==> src/rtl/mem_port_arbiter_pkg.sv <==
// mem_port_arbiter_pkg: shared state encoding, default sizing and counter width helper for the port arbiter
package mem_port_arbiter_pkg;
    localparam int DEF_M = 4;
    localparam int DEF_N = 2;
    localparam int DEF_TO_CYCLES = 15;
    typedef enum logic {IDLE = 1'b0, BUSY = 1'b1} state_t;
    function automatic int cnt_width(input int limit);
        return $clog2(limit + 1);
    endfunction
endpackage

==> src/rtl/mem_port_arbiter_rr_priority_pick.sv <==
// rr_priority_pick: combinational round-robin winner search starting at ptr and wrapping at M-1
module rr_priority_pick
    import mem_port_arbiter_pkg::*;
#(
    parameter int M = DEF_M,
    parameter int N = DEF_N
) (
    input  logic [M-1:0] req,
    input  logic [N-1:0] ptr,
    output logic         any,
    output logic [N-1:0] win_idx
);
    logic [M-1:0] hi;
    logic [N-1:0] win_hi;
    logic [N-1:0] win_lo;
    // hi holds requests at or above ptr; fall back to the lowest request overall when none
    always_comb begin
        hi = '0;
        win_hi = '0;
        win_lo = '0;
        for (int j = M - 1; j >= 0; j--) begin
            hi[j] = req[j] && (j >= int'(ptr));
            if (hi[j]) win_hi = N'(j);
            if (req[j]) win_lo = N'(j);
        end
    end
    assign any = |req;
    assign win_idx = |hi ? win_hi : win_lo;
endmodule

==> src/rtl/mem_port_arbiter.sv <==
// mem_port_arbiter: round-robin shared memory port arbiter, grant held until done; optional watchdog under ARB_TIMEOUT_EN
module mem_port_arbiter
    import mem_port_arbiter_pkg::*;
#(
    parameter int M = DEF_M,
    parameter int N = DEF_N,
    parameter int TO_CYCLES = DEF_TO_CYCLES
) (
    input  logic         clk,
    input  logic         rst_n,
    input  logic [M-1:0] req,
    input  logic         done,
    output logic [M-1:0] gnt,
    output logic [N-1:0] gnt_idx,
    output logic         gnt_valid,
    output logic         timeout
);
    state_t state, state_nxt;
    logic [N-1:0] ptr, ptr_arb, idx_inc, win_idx, gnt_idx_nxt;
    logic [M-1:0] gnt_nxt;
    logic any, to_hit, rel, load;
    assign idx_inc = (gnt_idx == N'(M - 1)) ? '0 : gnt_idx + 1'b1;
    assign rel = (state == BUSY) && (done || to_hit);
    assign load = (state == IDLE) || rel;
    // on release the just-served requester drops to lowest priority in the same cycle
    assign ptr_arb = rel ? idx_inc : ptr;
    rr_priority_pick #(.M(M), .N(N)) u_pick (
        .req(req),
        .ptr(ptr_arb),
        .any(any),
        .win_idx(win_idx)
    );
    always_ff @(posedge clk or negedge rst_n) begin
        if (!rst_n) begin
            state <= IDLE;
            ptr <= '0;
            gnt <= '0;
            gnt_idx <= '0;
            gnt_valid <= 1'b0;
        end else begin
            state <= state_nxt;
            gnt <= gnt_nxt;
            gnt_idx <= gnt_idx_nxt;
            gnt_valid <= |gnt_nxt;
            if (rel) ptr <= ptr_arb;
        end
    end
    always_comb state_nxt = load ? (any ? BUSY : IDLE) : state;
    always_comb begin
        gnt_nxt = load ? (any ? M'(1) << win_idx : '0) : gnt;
        gnt_idx_nxt = load ? (any ? win_idx : '0) : gnt_idx;
    end
`ifdef ARB_TIMEOUT_EN
    localparam int CW = cnt_width(TO_CYCLES);
    logic [CW-1:0] cnt;
    always_ff @(posedge clk or negedge rst_n) begin
        if (!rst_n) cnt <= '0;
        else if (load && any) cnt <= '0;
        else if (state == BUSY && !done) cnt <= cnt + 1'b1;
    end
    // a coincident done wins, so the watchdog only fires when done is absent
    assign to_hit = (state == BUSY) && !done && (cnt == CW'(TO_CYCLES));
    assign timeout = to_hit;
`else
    assign to_hit = 1'b0;
    assign timeout = 1'b0;
`endif
endmodule

==> config.mk <==
export PLATFORM = asap7
export DESIGN_NAME = mem_port_arbiter
export DESIGN_NICKNAME = d
export VERILOG_FILES = /design/src/rtl/mem_port_arbiter_pkg.sv /design/src/rtl/mem_port_arbiter_rr_priority_pick.sv /design/src/rtl/mem_port_arbiter.sv
export SDC_FILE = /design/constraint.sdc
export NUM_CORES = 1
export LEC_CHECK = 0
export ABC_AREA = 1
export BUFFER_PORTS_ARGS = -buffer_cell BUFx3_ASAP7_75t_R
export CORE_MARGIN = 1
export CORE_UTILIZATION = 54
export CORNER = TC
export DETAILED_ROUTE_END_ITERATION = 12
export GPL_TIMING_DRIVEN = 0
export PLACE_DENSITY_LB_ADDON = 0.1
export SYNTH_ARGS = -nofsm -noshare
export SYNTH_HDL_FRONTEND = slang
export SYNTH_HIERARCHICAL = 1
export SYNTH_MINIMUM_KEEP_SIZE = 0
export SYNTH_SLANG_ARGS = --single-unit
==> constraint.sdc <==
# times in ps, capacitances in fF
create_clock -name clk -period 380 [get_ports clk]
set_input_delay 114 -clock clk [delete_from_list [all_inputs] [get_ports clk]]
set_output_delay 114 -clock clk [all_outputs]
set_load 5 [all_outputs]
==> impl_results.md, run 1 <==
- Cells after synthesis: 73
- Layout area overhead: 26.48%
- Initial DRC Count: 3
- Crit end category: register
- Residual DRC: 0
- Post-CTS sizing: 0
- Synth unique cells: 22
- Vias in the first global route: 592
- Setup TNS: 0 ps
- PwrDens: about 11,000 nW/µm²
- Worst VDD drop: 3.932 mV
- Vert. Die Dim: 6.284 µm
- Num CTS Buffers: 3
- Max-slew headroom: 85.00%
- Register area share after synthesis: a little under two fifths
- Max Transition Viols Final: 0
- Startpoint type of the worst setup path: input pin
- Final critical-path share of the clock period: 88.13%
- Setup WS pre-CTS: 2.594 ps
- Vias per cell: 4.938
- Clock root buffer: BUFx2
- Most common cell after layout, fill and taps aside: INVx1
- Overall routed net length: 135 µm
- Wire length on M2: 56 µm
- Final hold violation count: 0
- Placed cell areas: between 10 and 15 µm²
- Setup bufs post-CTS: 0
- RePlAce Congestion: 0.4697
- Hold_buf cts: 0
- H-tree Lvls: 1
- Worst skew pair latency: about 38 ps
- Clk_skew: approximately 1.5 ps
- # rows: 15
- Die X: between 6 and 7 µm
- Num Clock Sinks: 10
- CP Data Required Time: 402 ps
- I/O Buffers: 13
- Worst Path Max Fanout: 6
- Unrepaired setup endpoints after global routing: no
- Syn Std Cell Area: about 9.9 µm²
- Nets: around 110
- Clk buf depth: 2
- Std-Cell Core Area: 17.06 µm²
- Crit path DAT: 357 ps
- Pin count of the biggest net entering global routing: 11
- First-pass DRT Iterations: 2
- Seq cells post-synth: 10
- Hold crit path type: in2async
- Final Setup Violations: 0
- Setup slack, reg-to-reg: 56 ps
- Final WS setup: 45.12 ps
- Antenna diode instance count: 0
- Syn. warnings: 33
- Die area: just under 40 µm²
- WL M4: about 9 µm
- Commonest cells after routing, fill and taps aside: 15 x INVx1, 13 x BUFx3, 10 x DFFASRHQNx1, 10 x TIEHIx1
- CP Class: in2reg
- Routed Antenna Nets: 0
- Clk pin slew, worst setup/hold paths: 19 ps
- Via count: 632
- Status: complete, no violations
- WHS: 66.10 ps
- Slew @ Worst Pin: 47.99 ps
- WL M3: 62 µm
- Total track usage: 4.488%
- Placed cell count: 125
- Post-Layout Cell Count: 128
- Leak: ~8.4 nW
- Routed length per placed instance: 1.055 µm
- Wire length of the first global-routing pass: 234 µm
- Tmin final: 334.9 ps
- Syn Area/Cell: 0.1358 µm²
- I/O pin total: 15
- Total gr overflow: 0
- Share of cells above drive strength 1: between 30% and 40%
- DP Wirelength: 113.9 µm
- Initial core utilization: roughly three fifths
- CTS tree: done
- Max_cap viols: 0
- Fmax: roughly 3.0 GHz
- Post-route cell area: 12.54 µm²
[sequential cells by signal (all words and copies together) (netlist names)]
register and count:
gnt 4, ptr 2, gnt_idx 2, state 1
gnt_valid 1
[worst max-delay path: stages]
cell	delay, ps
BUFx3	18
NAND2x1	28
NAND2x1	17
OA21x2	24
INVx2	18
NAND2x2	13
OAI21x1	15
AOI21x1	20
INVx1	24
NAND3x1	14
OAI21x1	23
NOR2x2	16
NAND2x2	11
[cell type report]
cell class	count	area, µm²
buffer	3	0.4520
clock buffer	3	0.2187
fill	92	4.520
inverter	16	0.7144
multi-input combinational	42	4.870
sequential	10	3.791
tap	30	0.8748
tie	11	0.4811
timing repair buffer	13	1.137
[final timing paths]
check | startpoint | end | cells after the start
hold / removal | rst_n | gnt_valid | 1
setup reg to reg | state | gnt_valid | 13
min in group clk | ptr[0] | ptr[0] | 2
max in group asynchronous | rst_n | ptr[1] | 1
hold reg to reg | ptr[0] | ptr[0] | 2
setup / recovery | done | gnt_valid | 13
[layer usage]
| metal | global-route usage, % | vias up | part of all wire [%] |
|---|---|---|---|
| M7 | 0 | - | 0 |
| M6 | 0 | 0 | 0 |
| M5 | 2.424 | 0 | 5.2 |
| M4 | 1.753 | 13 | 6.7 |
| M3 | 7.662 | 32 | 46 |
| M2 | 10.42 | 325 | 41 |
| M1 | - | 262 | - |
[synthesized netlist by cell type]
cell,instances,area share (%)
OR3x1,1,0.88
BUFx2,1,0.74
NAND3x1,4,6.5
XOR2x2,1,1.6
OR4x1,1,1.0
AO21x1,2,1.8
BUFx5,1,1.2
OR2x2,1,0.88
TIELOx1,1,0.44
NAND2x1,7,6.2
TIEHIx1,1,0.44
AOI21x1,3,3.5
INVx2,1,0.59
OA21x2,4,4.1
AND3x1,2,1.8
BUFx12f,1,2.6
DFFASRHQNx1,10,38
NOR2x1,1,0.88
INVx1,15,6.6
OAI21x1,7,8.2
NAND2x2,5,7.4
NOR2x2,3,4.4
[power breakdown]
| group | internal [mW] | total (mW) | switching [mW] |
|---|---|---|---|
| Combinational | 0.0319 | 0.0815 | 0.0496 |
| Sequential | 0.0399 | 0.0438 | 0.00394 |
| Clock | 0.00813 | 0.0182 | 0.0100 |
| Total | 0.0799 | 0.143 | 0.0636 |
[cell families (layout without fill, tap and decap cells)]
kind of cell / after synthesis / after routing / share of synthesized area [%]
compound gates: 16 / 16 / 17.65
flops: 10 / 10 / 38.24
xor+xnor: 1 / 1 / 1.618
simple gates: 25 / 25 / 29.85
buf+inv: 19 / 35 / 11.76
other cells: 2 / 11 / 0.8824
[per-stage QoR]
stage          power [mW]  utilization, %
2_1_floorplan      0.1096               -
3_3_place_gp       0.1259           72.22
3_5_place_dp       0.1266           72.22
4_1_cts            0.1444           73.50
5_1_grt            0.1483           73.50
6_report           0.1435           73.50
Note: power is estimated with default switching activity, not from simulation.
==> run 2: changes to the inputs <==
PLACE_DENSITY = 0.77   (was unset)
PLACE_DENSITY_LB_ADDON = unset   (was 0.1)
==> impl_results.md, run 2 (synthesis results as in run 1) <==
- Vias in the first global route: 673 (+14%)
- Antenna diode instance count: 0 (unchanged)
- Clk_skew: 1.860 ps (+0.3188 ps)
- Residual DRC: 0 (unchanged)
- Crit path DAT: 361 ps (+5 ps)
- Overall routed net length: 149 µm (+10%)
- PwrDens: 12,080 nW/µm² (+5.6%)
- Max_cap viols: 0 (unchanged)
- Slew @ Worst Pin: 49.99 ps (+2.000 ps)
- First-pass DRT Iterations: 2 (unchanged)
- Std-Cell Core Area: 17.06 µm² (unchanged)
- Total track usage: 5.304% (+0.82 points)
- Largest register FFs: 4 (unchanged)
- Initial core utilization: 58.12% (unchanged)
- Final Power: 0.1536 mW (+7.0%)
- Unrepaired setup endpoints after global routing: no
- Die X: 6.284 µm (unchanged)
- Wire length of the first global-routing pass: 264 µm (+13%)
- CP Class: in2reg
- Vert. Die Dim: 6.284 µm (unchanged)
- Status: complete, no violations
- Storage cell area: 3.791 µm² (unchanged)
- Clock root buffer: BUFx2
- Num CTS Buffers: 3 (unchanged)
- Num Clock Sinks: 10 (unchanged)
- CTS tree: done
- I/O Buffers: 13 (unchanged)
- Setup TNS: 0 ps (unchanged)
- Final hold violation count: 0 (unchanged)
- Placed cell areas: 12.32 µm² (unchanged)
- Total gr overflow: 0 (unchanged)
- Most common cell after layout, fill and taps aside: INVx1
- # rows: 15 (unchanged)
- Worst VDD drop: 4.347 mV (+11%)
- Worst Path Max Fanout: 6 (unchanged)
- Hold_buf cts: 0 (unchanged)
- Final critical-path share of the clock period: 89.17% (+1.0 points)
- Worst skew pair latency: 40 ps (about the same)
- Leak: 8.680 nW (+2.8%)
- Clk buf depth: 2 (unchanged)
- Nets: 107 (unchanged)
- Routed length per placed instance: 1.155 µm (+9.5%)
- DP Wirelength: 124 µm (+8.9%)
- Max Transition Viols Final: 0 (unchanged)
- Layout area overhead: 28.24%
- Multi-input logic area: 4.870 µm² (unchanged)
- Max-slew headroom: 84.38% (-0.63 points)
- Crit end category: register
- Routed Antenna Nets: 0 (unchanged)
- Final Setup Violations: 0 (unchanged)
- Setup bufs post-CTS: 0 (unchanged)
- RePlAce Congestion: 0.4979 (+6.0%)
- Post-route cell area: 12.71 µm² (+1.4%)
- Startpoint type of the worst setup path: input pin
- Pin count of the biggest net entering global routing: 11 (unchanged)
- Fillers: 103 (+12%)
- Biggest register: gnt
- Post-CTS sizing: 0 (unchanged)
- Vias per cell: 5.070 (+2.7%)
- Initial DRC Count: 11 (+8)
- CP Data Required Time: 403 ps (about the same)
- I/O pin total: 15 (unchanged)
- Die area: 39.49 µm² (unchanged)
- Share of cells above drive strength 1: 35.35% (+0.66 points)
- H-tree Lvls: 1 (unchanged)
- Commonest cells after routing, fill and taps aside: 15 x INVx1, 13 x BUFx3, 10 x DFFASRHQNx1, 10 x TIEHIx1
- Clk pin slew, worst setup/hold paths: 20 ps (about the same)
- Via count: 654 (+3.5%)
- Tmin final: 338.8 ps (+3.965 ps)
- Largest registers: gnt x4, gnt_idx x2, ptr x2
- Fmax: 2.951 GHz (-1.2%)
- Final Util: 74.53% (+1.0 points)
- Hold crit path type: in2async
-- run 2: metrics by stage --
stage,std cells,hold WS (ps),setup slack [ps]
floorplan,82,67.33,39.51
global placement,125,68.83,3.135
detailed placement,125,69.21,0.4990
CTS,129,64.58,41.73
global route,129,63.58,32.19
finish,129,64.95,41.15
-- run 2: report_power, final --
part	total (mW)	internal [mW]	switching [mW]	leakage (nW)
combinational	0.0819	0.0319	0.0500	6.49
clock	0.0278	0.0168	0.0110	0.443
sequential	0.0439	0.0398	0.00403	1.75
total	0.154	0.0885	0.0651	8.68
-- run 2: area by class of cell --
class / instances / area share, %
Timing Repair Buffer: 13 / 8.945
Buffer: 3 / 3.555
Multi-Input combinational cell: 42 / 38.30
Sequential cell: 10 / 29.82
Tap cell: 30 / 6.881
Inverter: 16 / 5.619
Tie cell: 11 / 3.784
Clock buffer: 4 / 3.096
-- run 2: path summary, 6_finish.rpt --
check | start | endpoint | slack [ps] | cells after the start
setup / recovery | done | gnt_valid | 41 | 13
hold / removal | rst_n | gnt[0] | 65 | 1
setup reg to reg | state | gnt_valid | 50 | 13
hold reg to reg | ptr[1] | ptr[1] | 69 | 2
max in group asynchronous | rst_n | ptr[0] | 300 | 1
min in group clk | ptr[1] | ptr[1] | 69 | 2
-- run 2: metal layers --
layer / wire length (µm) / GRT usage [%] / vias up
M7: 0 / 0 / -
M6: 0 / 0 / 0
M5: 7 / 3.056 / 0
M4: 14 / 2.577 / 10
M3: 77 / 10.56 / 37
M2: 50 / 9.867 / 344
M1: - / - / 263
-- run 2: worst max-delay path, stage by stage --
cell and delay [ps]:
BUFx3 17, NAND2x1 29, NAND2x1 17, OA21x2 25, INVx2 18, NAND2x2 13
OAI21x1 15, AOI21x1 20, INVx1 24, NAND3x1 15, OAI21x1 23, NOR2x2 16
NAND2x2 11
